File: config.mk
export PLATFORM = asap7
export DESIGN_NAME = huffman_byte_packer_flat
export DESIGN_NICKNAME = d
export VERILOG_FILES = /design/src/rtl/huffman_byte_packer_if.sv /design/src/rtl/huffman_byte_packer.sv /design/src/flat_wrapper.sv
export SDC_FILE = /design/constraint.sdc
export NUM_CORES = 1
export LEC_CHECK = 0
export BUFFER_PORTS_ARGS = -buffer_cell BUFx2_ASAP7_75t_R
export CAP_MARGIN = 20
export CORE_AREA = 1 1 15 13.8
export CORNER = BC
export CTS_BUF_LIST = BUFx8_ASAP7_75t_R
export DETAILED_ROUTE_END_ITERATION = 7
export DIE_AREA = 0 0 16 14.8
export PLACE_DENSITY = 0.73
export SETUP_SLACK_MARGIN = 10.0
export SYNTH_ARGS = -nofsm -noshare
export SYNTH_HDL_FRONTEND = slang
export SYNTH_SLANG_ARGS = --single-unit
export TNS_END_PERCENT = 50
File: constraint.sdc
# times in ps, capacitances in fF
create_clock -name clk -period 280 [get_ports clk]
set_input_delay 14 -clock clk [delete_from_list [all_inputs] [get_ports clk]]
set_output_delay 14 -clock clk [all_outputs]
set_load 5 [all_outputs]
File: src/rtl/huffman_byte_packer_if.sv
// Serial code-bit input and byte valid/ready output of the Huffman byte packer.
// master = packer side, slave = upstream/consumer side.
interface huffman_byte_packer_if;
    logic       bit_in;
    logic       bit_start;
    logic       bit_done;
    logic [7:0] byte_data;
    logic       byte_valid;
    logic       byte_ready;
    logic       byte_last;
    logic [3:0] byte_nbits;
    logic       overflow;
    logic       busy;

    modport master (
        input  bit_in, bit_start, bit_done, byte_ready,
        output byte_data, byte_valid, byte_last, byte_nbits, overflow, busy
    );

    modport slave (
        output bit_in, bit_start, bit_done, byte_ready,
        input  byte_data, byte_valid, byte_last, byte_nbits, overflow, busy
    );
endinterface

File: src/rtl/huffman_byte_packer.sv
// Packs MSB-first code bits into bytes behind a FWFT FIFO; PACKER_CRC_EN appends a CRC-8 entry per packet.
// Byte valid one cycle after its final bit; upstream never stalls, so a full FIFO drops and flags overflow.
module huffman_byte_packer #(
    parameter int FIFO_DEPTH = 8,
    parameter bit PAD_BIT    = 1'b0
) (
    input  logic                  clk,
    input  logic                  rst,
    huffman_byte_packer_if.master bus
);
    localparam int AW = $clog2(FIFO_DEPTH);
    localparam int CW = AW + 1;

    typedef struct packed {
        logic       last;
        logic [3:0] nbits;
        logic [7:0] data;
    } entry_t;

`ifdef PACKER_CRC_EN
    typedef enum logic [1:0] {IDLE, COLLECT, FLUSH, CRC} state_t;
`else
    typedef enum logic [0:0] {IDLE, COLLECT} state_t;
`endif

    state_t        state_q;
    logic [7:0]    sr_q;
    logic [3:0]    cnt_q;
    entry_t        mem_q [FIFO_DEPTH];
    logic [AW-1:0] wr_ptr_q;
    logic [AW-1:0] rd_ptr_q;
    logic [CW-1:0] count_q;
    logic          overflow_q;

    logic       new_pkt;
    logic       take_bit;
    logic       done_now;
    logic       full_now;
    logic       dpush;
    logic [7:0] new_sr;
    logic [3:0] new_cnt;
    logic [7:0] aligned;
    logic       push;
    entry_t     push_entry;
    logic       fifo_vld;
    logic       fifo_full;
    logic       pop;
    logic       push_ok;
    entry_t     head;

    // Left-align n collected bits and fill the unused LSBs with PAD_BIT.
    function automatic logic [7:0] align_byte(input logic [7:0] sr, input logic [3:0] n);
        logic [7:0] mask;
        mask = PAD_BIT ? (8'hFF >> n) : 8'h00;
        return (sr << (4'd8 - n)) | mask;
    endfunction

`ifdef PACKER_CRC_EN
    logic [7:0] crc_q;

    function automatic logic [7:0] crc8_byte(input logic [7:0] crc, input logic [7:0] data);
        logic [7:0] c;
        c = crc ^ data;
        for (int i = 0; i < 8; i++) begin
            c = c[7] ? ((c << 1) ^ 8'h07) : (c << 1);
        end
        return c;
    endfunction
`endif

    always_comb begin
`ifdef PACKER_CRC_EN
        new_pkt = bus.bit_start && (state_q != FLUSH);
`else
        new_pkt = bus.bit_start;
`endif
        take_bit = new_pkt || (state_q == COLLECT);
        new_sr   = new_pkt ? {7'b0, bus.bit_in} : {sr_q[6:0], bus.bit_in};
        new_cnt  = new_pkt ? 4'd1 : cnt_q + 4'd1;
        done_now = take_bit && bus.bit_done;
        full_now = take_bit && (new_cnt == 4'd8);
        aligned  = align_byte(new_sr, new_cnt);
        dpush    = full_now || done_now;
        push     = dpush;
`ifdef PACKER_CRC_EN
        push_entry = {1'b0, new_cnt, aligned};
        // A 1-bit packet starting in the CRC cycle is parked in sr_q and pushed from FLUSH.
        if (state_q == CRC) begin
            push       = 1'b1;
            push_entry = {1'b1, 4'd8, crc_q};
        end else if (state_q == FLUSH) begin
            push       = 1'b1;
            push_entry = {1'b0, cnt_q, align_byte(sr_q, cnt_q)};
        end
`else
        push_entry = {done_now, new_cnt, aligned};
`endif
    end

    always_ff @(posedge clk) begin
        if (rst) begin
            state_q <= IDLE;
            sr_q    <= '0;
            cnt_q   <= '0;
        end else begin
            if (take_bit) begin
                sr_q  <= new_sr;
                cnt_q <= full_now ? 4'd0 : new_cnt;
            end
`ifdef PACKER_CRC_EN
            if (state_q == FLUSH) begin
                state_q <= CRC;
            end else if (done_now) begin
                state_q <= (state_q == CRC) ? FLUSH : CRC;
            end else if (take_bit) begin
                state_q <= COLLECT;
            end else begin
                state_q <= IDLE;
            end
`else
            if (done_now) begin
                state_q <= IDLE;
            end else if (take_bit) begin
                state_q <= COLLECT;
            end else begin
                state_q <= IDLE;
            end
`endif
        end
    end

`ifdef PACKER_CRC_EN
    // Dropped bytes still feed the CRC: it tracks what was produced, not what was queued.
    always_ff @(posedge clk) begin
        if (rst) begin
            crc_q <= '0;
        end else if (dpush) begin
            crc_q <= crc8_byte(new_pkt ? 8'h00 : crc_q, aligned);
        end else if (new_pkt) begin
            crc_q <= '0;
        end
    end
`endif

    assign fifo_vld  = (count_q != '0);
    assign fifo_full = (count_q == CW'(FIFO_DEPTH));
    assign pop       = fifo_vld && bus.byte_ready;
    assign push_ok   = push && (!fifo_full || pop);

    always_ff @(posedge clk) begin
        if (push_ok) begin
            mem_q[wr_ptr_q] <= push_entry;
        end
    end

    always_ff @(posedge clk) begin
        if (rst) begin
            wr_ptr_q   <= '0;
            rd_ptr_q   <= '0;
            count_q    <= '0;
            overflow_q <= 1'b0;
        end else begin
            if (push_ok) begin
                wr_ptr_q <= wr_ptr_q + AW'(1);
            end
            if (pop) begin
                rd_ptr_q <= rd_ptr_q + AW'(1);
            end
            if (push_ok && !pop) begin
                count_q <= count_q + CW'(1);
            end else if (!push_ok && pop) begin
                count_q <= count_q - CW'(1);
            end
            if (push && !push_ok) begin
                overflow_q <= 1'b1;
            end
        end
    end

    // Head fields are forced to zero while empty so reset and idle outputs read 0.
    assign head           = mem_q[rd_ptr_q];
    assign bus.byte_valid = fifo_vld;
    assign bus.byte_data  = fifo_vld ? head.data  : 8'h00;
    assign bus.byte_last  = fifo_vld ? head.last  : 1'b0;
    assign bus.byte_nbits = fifo_vld ? head.nbits : 4'd0;
    assign bus.overflow   = overflow_q;
    assign bus.busy       = (state_q != IDLE) || fifo_vld;
endmodule

File: src/flat_wrapper.sv
// flat-port wrapper written by rule: the top's interface ports become plain ports
module huffman_byte_packer_flat 
#(
    parameter int FIFO_DEPTH = 8,
    parameter bit PAD_BIT    = 1'b0
)
  (clk, rst, bus_bit_in, bus_bit_start, bus_bit_done, bus_byte_ready, bus_byte_data, bus_byte_valid, bus_byte_last, bus_byte_nbits, bus_overflow, bus_busy);
  huffman_byte_packer_if bus_i ();
  input  logic clk;
  input  logic rst;
  input wire logic [$bits(bus_i.bit_in)-1:0] bus_bit_in;
  input wire logic [$bits(bus_i.bit_start)-1:0] bus_bit_start;
  input wire logic [$bits(bus_i.bit_done)-1:0] bus_bit_done;
  input wire logic [$bits(bus_i.byte_ready)-1:0] bus_byte_ready;
  output wire logic [$bits(bus_i.byte_data)-1:0] bus_byte_data;
  output wire logic [$bits(bus_i.byte_valid)-1:0] bus_byte_valid;
  output wire logic [$bits(bus_i.byte_last)-1:0] bus_byte_last;
  output wire logic [$bits(bus_i.byte_nbits)-1:0] bus_byte_nbits;
  output wire logic [$bits(bus_i.overflow)-1:0] bus_overflow;
  output wire logic [$bits(bus_i.busy)-1:0] bus_busy;
  assign bus_i.bit_in = bus_bit_in;
  assign bus_i.bit_start = bus_bit_start;
  assign bus_i.bit_done = bus_bit_done;
  assign bus_i.byte_ready = bus_byte_ready;
  assign bus_byte_data = bus_i.byte_data;
  assign bus_byte_valid = bus_i.byte_valid;
  assign bus_byte_last = bus_i.byte_last;
  assign bus_byte_nbits = bus_i.byte_nbits;
  assign bus_overflow = bus_i.overflow;
  assign bus_busy = bus_i.busy;
  huffman_byte_packer #(.FIFO_DEPTH(FIFO_DEPTH), .PAD_BIT(PAD_BIT)) u_core (.clk(clk), .rst(rst), .bus(bus_i));
endmodule
After elaboration in Yosys (flattened, before gate mapping). Memories as Yosys holds them, arrays and structs flattened. A register that Yosys moved wholly into a read port is not among the register bits. Cells that the tools add are included. Widths: inputs -> output; s select.

Register bits: 23. Memory bits (writable): 104. Input port bits: 6. Output and inout bits: 16. Word-level logic and storage cells: 47. Memories: 1.

$add $sub $neg: 6. Equal/unequal tests: 2. Shifts and indexed selects: 1. Mux-type cells: 13. Reduce and logical (&&, ||, !) cells: 17.

Memories: u_core.mem_q (words 8, bits a word 13, rd ports 1, clocked after memory_dff 1, wr ports 1, line huffman_byte_packer.sv:29) `entry_t mem_q [FIFO_DEPTH];`.

Operator list (number): $mux 4 (5); $mux 8 (2); $add 4x1->4 const B (2); $eq 4x4->1 const B (2); $shl 8x4->8 (1); $logic_and 1x1->1 (7); $add 3x1->3 const B (2); $mux 3 (2); $logic_or 1x1->1 (4); $mux 1 (4); $reduce_bool 4->1 (1); $sub 4x1->4 const B (1); $sub 4x4->4 const A (1); $logic_not 1->1 (3); $reduce_bool 2->1 (1); $reduce_or 2->1 (1).

Logic depth before layout (Yosys ltp). Gate-level depths: netlist (run 1).

Depth in word-level cells: 10. Gate-level depth with buffers: 9. Gate-level depth less buffers: 8.

Worst setup path after synthesis (run 1). No wires, ideal clock.

Kind: reg-to-reg. Start point: register u_core.state_q. End point: register u_core.count_q[2]. Setup time: 10.3 ps. Arrival time: 218.8 ps. Required time: 269.7 ps. Slack: 50.9 ps. Stages on the path, launching flop included: 10. Buffers on the path: 1. Period minus slack after synthesis: 229.1 ps. Cells stage by stage: DFFHQNx1 INVx2 AND4x1 BUFx6f OA211x2 INVx3 FAx1 INVx1 AND4x1 OR4x1.

Longest elaborated chain between the ends: 7. Elaborated cells between the ends (all ways): 10. Classes of those cells: mux: 1; reduce/logical: 9.

Ends and longest elaborated chain: start, declared (line huffman_byte_packer.sv:26) `state_t state_q;`; start signal, assigned (line huffman_byte_packer.sv:102) `state_q <= IDLE;`; start signal, assigned (line huffman_byte_packer.sv:122) `state_q <= IDLE;`; start signal, assigned (line huffman_byte_packer.sv:124) `state_q <= COLLECT;`; $logic_or 1x1->1 * (line huffman_byte_packer.sv:77) `take_bit = new_pkt || (state_q == COLLECT);`; $logic_and 1x1->1, on equally long branches (line huffman_byte_packer.sv:81, huffman_byte_packer.sv:80); $logic_or 1x1->1 * (line huffman_byte_packer.sv:83) `dpush = full_now || done_now;`; $logic_and 1x1->1 * (line huffman_byte_packer.sv:148) `assign push_ok = push && (!fifo_full || pop);`; $logic_not 1->1 (line huffman_byte_packer.sv:171) `end else if (!push_ok && pop) begin`; $logic_and 1x1->1 (line huffman_byte_packer.sv:171); $reduce_bool 2->1 (no source line); end signal, assigned (line huffman_byte_packer.sv:170) `count_q <= count_q + CW'(1);`; end signal, assigned (line huffman_byte_packer.sv:172) `count_q <= count_q - CW'(1);`; end, declared (line huffman_byte_packer.sv:32) `logic [CW-1:0] count_q;`.

Every way passes the cells marked *; elsewhere a longest branch is shown, timed or not. A chain may end at the register's enable or synchronous reset.

==> results.txt, run 1 <==
Vias in the first global route = 5773
Non-filler cells, final = 879
Max-slew violations = 0
CP Class = flip-flop to primary output
Leak = 0.0667 uW
Total track usage = 9.37%
First-pass GRT wire length = 2860 um
DR pass1 iterations = 6
Hold Path Sink = u_core.sr_q[0]
Synth area leaders = DFFHQNx1 (40%), OA211x2 (9.2%), AO21x1 (8.4%), NAND2x1 (7.7%), NOR2x1 (7.1%)
Post-Place Cells = 840
Post-synth top area share = 40.0%
Tmin final = 257 ps
Hold Crit Class = input pin to flip-flop
Final setup fails = 0
CP cell instances = BUFx4f, NAND2x1, OA211x2, OR3x1, AND3x1, BUFx2
Worst path bufs/invs = 2
Max-cap viol count = 0
Mapped Nets = 773
Reg2Reg Capture Point = u_core.count_q[2]
#FFs+latches synth = 130
Hold depth = 3
Die ar. = 237 um2
Port bufs = 21
Num Clock Sinks = 130
Ant diodes = 0
Initial DRC count = 141
DRT Wirelength = 1760 um
Largest net degree at the start of global routing = 38
Clock transition at path regs = 11 ps
Worst-Margin Slew = 103 ps
Cell variety after synth = 32
Worst-Skew Late Latency = 47 ps
R2r worst-path depth = 8
Yosys warnings = 1
Area added between synthesis and finish = 5.30%
Clock Tree Buf Depth = 2
Unrepaired setup endpoints after global routing = false
WP data required = 266 ps
Fillcell total = 933
M3 Wirelength = 843 um
Setup_tns = 0 ps
Leading area contributor after synthesis = DFFHQNx1
Setup crit start kind = flip-flop
Layout Nets = 781
Crit-path max cell delay = 57 ps
WL M4 = 147 um
Max Freq = 3890 MHz
Pwr/cell area = 24100 nW/um2
CTS buffer count = 17
Critical Path AT = 243 ps
Global placement routability congestion = 0.563
Async S/R FF share, synth = 0%
Crit path max fanout = 25
Starting density of the core = 53.7%
Peak supply drop = 6.32 mV
Slowest-stage cell, CP = DFFHQNx2
Root Buffer = BUFx8
Ports = 22
DRC violations left = 0
Hold Path Origin = bus_bit_in
RR Startpoint = u_core.cnt_q[2]
Max-slew headroom = 67.7%
Outcome = finished clean
Via density = 7.34
Register area = 37.9 um2
DRT M2 WL = 742 um
Period utilization = 91.8%
GRT overflow = 0
Die W = 16 um
Core Region = 177 um2
Routed len/inst = 2.00 um
Fin. Hold Viols = 0
Placed wire-length estimate = 1190 um
Syn Inst Count = 766
Die Y = 14.8 um
Htree depth = 4
Antenna viol nets, final = 0
Vias = 6455
Fraction of layout instances using a drive strength above 1 = 26.5%
Area occupied by multi-input gates = 47.7 um2
CTS tree = built
Crit path capture type = primary output
Critical path's top delay family = flip-flops
Mapped cell area = 94.9 um2
Skew final = 2.99 ps
R2r setup slk = 30 ps
Row cnt = 47
Sequential share of the synthesized area = 40.0%
Synthesized area per cell = 0.124 um2
Top FF cell, synth = DFFHQNx1
power breakdown:
group	switching [uW]	internal [uW]	total, uW
Clock	259	316	575
Combinational	445	411	856
Sequential	93.1	888	981
cells in the mapped netlist (all sizes together) (2+ instances only):
| library cell | count |
|---|---|
| NAND2 | 84 |
| OAI22 | 16 |
| INV | 88 |
| OR4 | 4 |
| AO21 | 91 |
| AND4 | 11 |
| OAI21 | 2 |
| AOI21 | 5 |
| OA211 | 75 |
| OA21 | 18 |
| OR3 | 37 |
| XOR2 | 2 |
| AND2 | 24 |
| AND3 | 29 |
| DFFHQN | 130 |
| BUF | 56 |
| NOR2 | 78 |
| OR2 | 7 |
through the flow:
step	cell area, um2	setup slack [ps]	hold WS (ps)	utilization (%)	power [uW]
floorplan	94.9	50.9	18.8	-	1730
global placement	95.2	36.8	28.8	53.9	1840
detailed placement	95.2	27.8	29.4	53.9	1850
CTS	99.6	11.6	4.08	56.3	2410
global route	99.9	14.7	3.87	56.5	2490
finish	99.9	23.0	5.85	56.5	2410
cells by family after synthesis:
group | share of synthesized area, %
DFF | 40.0
buffers and inverters | 9.77
AOI/OAI and AO/OA | 23.7
xor gates and xnor gates | 0.507
adders and majority gates | 0.215
and+or+nand+nor | 25.8
placed cells by master, fill, tap and decap left out, types with 15 or more instances in the layout:
master	instances
BUFx3	15
AO21x1	91
NOR2x1	77
OA211x2	75
AND2x2	24
INVx1	87
DFFHQNx1	129
OAI22x1	16
BUFx2	27
OR3x1	37
OA21x2	18
AND3x1	29
NAND2x1	84
BUFx8	19
tightest hold or removal path, cell delays in order:
cell and delay, ps:
BUFx2 10, BUFx2 16, OA211x2 22
worst max-delay path by stage:
stage                   endpoint  slack (ps)       startpoint  cells after the start
6_report        bus_byte_data[0]          23        flip-flop                      6
5_1_grt        bus_byte_nbits[0]          15        flip-flop                      6
4_1_cts        bus_byte_nbits[0]          12        flip-flop                      6
3_5_place_dp   u_core.count_q[2]          28  u_core.cnt_q[2]                      8
3_3_place_gp   u_core.count_q[2]          37  u_core.cnt_q[2]                      8
2_1_floorplan  u_core.count_q[2]          51   u_core.state_q                      9
per-layer routing:
metal | share of wire (%) | track usage [%]
M2 | 42 | 22.7
M3 | 48 | 18.4
M4 | 8.3 | 1.83
M5 | 1.6 | 2.51
M6 | 0 | 0
M7 | 0 | 0
registers in the layout, summed over array words and instances (netlist names), named ones only:
name / flops
u_core.state_q: 1
u_core.wr_ptr_q: 3
u_core.mem_q: 104
u_core.bus.overflow: 1
u_core.rd_ptr_q: 3
u_core.cnt_q: 4
u_core.count_q: 4
u_core.sr_q: 7
cell type report:
cell class,count,share of cell area [%]
inverter,88,3.94
sequential,130,38.0
clock inverter,11,0.598
tap,94,2.74
multi-input combinational,492,47.7
timing repair buffer,45,3.69
clock buffer,19,3.33
timing repair:
| action | 4_1_cts | 5_1_grt |
|---|---|---|
| endpoints found under the hold margin | 5 | 0 |
| hold buffers | 6 | 0 |
| resized for setup | 0 | 2 |
| setup buffers | 0 | 3 |
| endpoints found under the setup margin | 0 | 6 |
No activity file was read; power rests on OpenSTA's default activity.
==> run 2: changes to the inputs <==
Settings changed: SLEW_MARGIN from default to 20.
Clock period 280 ps to 300 ps, I/O delays scaled along.
==> run 2 against run 1 <==
  * Clock power decreased by 4.2%
  * Power shrank 6.3%
  * Wire length grew 1.0%
  * Global-route usage barely moved
  * Via count barely moved
  * Final cell count down 1.0%
  * Register-to-register slack gained 25 ps
  * Sequential cell count stayed put
  * Sequential power decreased by 5.8%
  * Largest power group unchanged
  * Largest cell class unchanged
  * Non-clock buffer count decreased by 10
  * Die area did not move
==> results.txt, run 2 (synthesis gave the netlist of run 1 again) <==
Fraction of layout instances using a drive strength above 1 = 25.4% (-1.1 points)
Global placement routability congestion = 0.538 (-4.5%)
Regs by FF count = u_core.mem_q (104), u_core.sr_q (7)
Total track usage = 9.42% (+0.049 points)
Core Region = 177 um2 (unchanged)
Clock transition at path regs = 13 ps (about the same)
GRT overflow = 0 (unchanged)
Tmin final = 279 ps
Final setup fails = 0 (unchanged)
Flip-flop count of the largest register after layout = 104 (unchanged)
DR pass1 iterations = 4 (-2)
CTS buffer count = 17 (unchanged)
CP cell instances = BUFx6f, NAND2x1, OA211x2, OR3x1, AND3x1, BUFx2
Max-slew headroom = 61.9% (-5.8 points)
Hold_buf cts = 6 (unchanged)
Most common cell after layout, fill and taps aside = DFFHQNx1
Design area = 99.2 um2 (-0.74%)
Skew final = 3.69 ps (+0.699 ps)
First-pass GRT wire length = 2860 um (about the same)
WP data required = 285 ps (+19 ps)
Clock Tree Buf Depth = 2 (unchanged)
Max-cap viol count = 0 (unchanged)
Ant diodes = 0 (unchanged)
Worst path bufs/invs = 2 (unchanged)
Max Freq = 3580 MHz
Hold Path Origin = rst
Setup_tns = 0 ps (unchanged)
Port bufs = 21 (unchanged)
Final Worst Setup Slack = 21.0 ps (-2.04 ps)
Leak = 0.0658 uW (-1.3%)
Hold Crit Class = input pin to flip-flop
Root Buffer = BUFx8
Via density = 7.42 (+1.1%)
M4 usage = 2.73% (+0.90 points)
Crit-path max cell delay = 72 ps (+14 ps)
Starting density of the core = 53.7% (unchanged)
Row cnt = 47 (unchanged)
Placed wire-length estimate = 1160 um (-3.0%)
Crit path capture type = primary output
Hold Path Sink = u_core.wr_ptr_q[1]
Die ar. = 237 um2 (unchanged)
Post-CTS sizing = 0 (unchanged)
Post-Place Cell Area = 94.6 um2 (-0.64%)
R2r setup slk = 55 ps (+25 ps)
Unrepaired setup endpoints after global routing = false
Setup crit start kind = flip-flop
Critical path's top delay family = flip-flops
Hold depth = 4 (+1)
Num Clock Sinks = 130 (unchanged)
Ports = 22 (unchanged)
Place WS = 50.9 ps (+23.1 ps)
GR Util M3 = 18.3% (-0.091 points)
CP Class = flip-flop to primary output
Critical Path AT = 264 ps (+21 ps)
Peak supply drop = 5.83 mV (-7.7%)
DRT Wirelength = 1780 um (+1.0%)
Crit path max fanout = 44 (+76%)
Layout Nets = 771 (-1.3%)
Most frequent cells in the layout = DFFHQNx1 (129), AO21x1 (91), INVx1 (89)
Post-CTS Setup Bufs = 0 (unchanged)
Reg2Reg Capture Point = u_core.count_q[2]
Busiest metal layer after global routing = M2
Worst-Margin Slew = 122 ps (+18.5 ps)
R2r worst-path depth = 8 (unchanged)
Period utilization = 93.0%
Vias in the first global route = 5782 (+0.16%)
Die Y = 14.8 um (unchanged)
Vias = 6457 (+0.031%)
Max-slew violations = 0 (unchanged)
Initial DRC count = 158 (+12%)
Area added between synthesis and finish = 4.52%
Worst-Skew Late Latency = 48 ps (about the same)
Outcome = finished clean
Worst hold slack = 1.86 ps (-3.99 ps)
CTS tree = built
Slowest-stage cell, CP = DFFHQNx2
Largest net degree at the start of global routing = 45 (+18%)
Pwr/cell area = 22800 nW/um2 (-5.6%)
DRC violations left = 0 (unchanged)
Antenna viol nets, final = 0 (unchanged)
Fin. Hold Viols = 0 (unchanged)
Die W = 16 um (unchanged)
M2 Track Usage GR = 23.0% (+0.27 points)
Largest register by flop count = u_core.mem_q
RR Startpoint = u_core.cnt_q[2]
Routed len/inst = 2.05 um (+2.1%)
Tot Pwr = 2260 uW (-6.3%)
Htree depth = 4 (unchanged)
## run 2: cell count changes in the layout (fill, tap and decap cells not counted)
cell    before  now
BUFx4f       1    0
INVx1       87   89
INVx3        2    3
BUFx3       15    6
BUFx8       19   20
INVx2       10    7
## run 2: worst max-delay path by stage
stage               slack (ps)           endpoint  depth (start not counted)            start
floorplan                   71  u_core.count_q[2]                          9   u_core.state_q
CTS                         27      bus_byte_last                          6        flip-flop
finish                      21   bus_byte_data[2]                          6        flip-flop
global route                16   bus_byte_data[2]                          6        flip-flop
detailed placement          51  u_core.count_q[2]                          8  u_core.cnt_q[2]
global placement            56  u_core.count_q[2]                          8  u_core.cnt_q[2]
## run 2: per-stage QoR
step	utilization, %	std cells
2_1_floorplan	-	766
3_3_place_gp	53.5	833
3_5_place_dp	53.5	833
4_1_cts	56.1	870
5_1_grt	56.1	870
6_report	56.1	870
## run 2: where the power goes
| part | total [uW] | switching, uW | internal (uW) |
|---|---|---|---|
| Combinational | 785 | 411 | 373 |
| Sequential | 924 | 94.8 | 829 |
| Clock | 551 | 241 | 310 |
| Total | 2260 | 747 | 1510 |
## run 2: routing by layer
| layer | routed length [um] | part of all wire (%) |
|---|---|---|
| M7 | 0 | 0 |
| M6 | 0 | 0 |
| M5 | 15 | 0.84 |
| M4 | 162 | 9.1 |
| M3 | 843 | 47 |
| M2 | 759 | 43 |
## run 2: cell type report
class	count	area (um2)
clock buffers	20	3.50
repair buffers	35	2.78
clock inverters	11	0.598
fillers	919	77.6
flip-flops and latches	130	37.9
multi-input cells	492	47.7
well taps	94	2.74
inverters	88	3.92
## run 2: tightest hold or removal path, delay by kind of cell
kind,cells,cell delay [ps]
compound gates,2,18
buf+inv,2,26
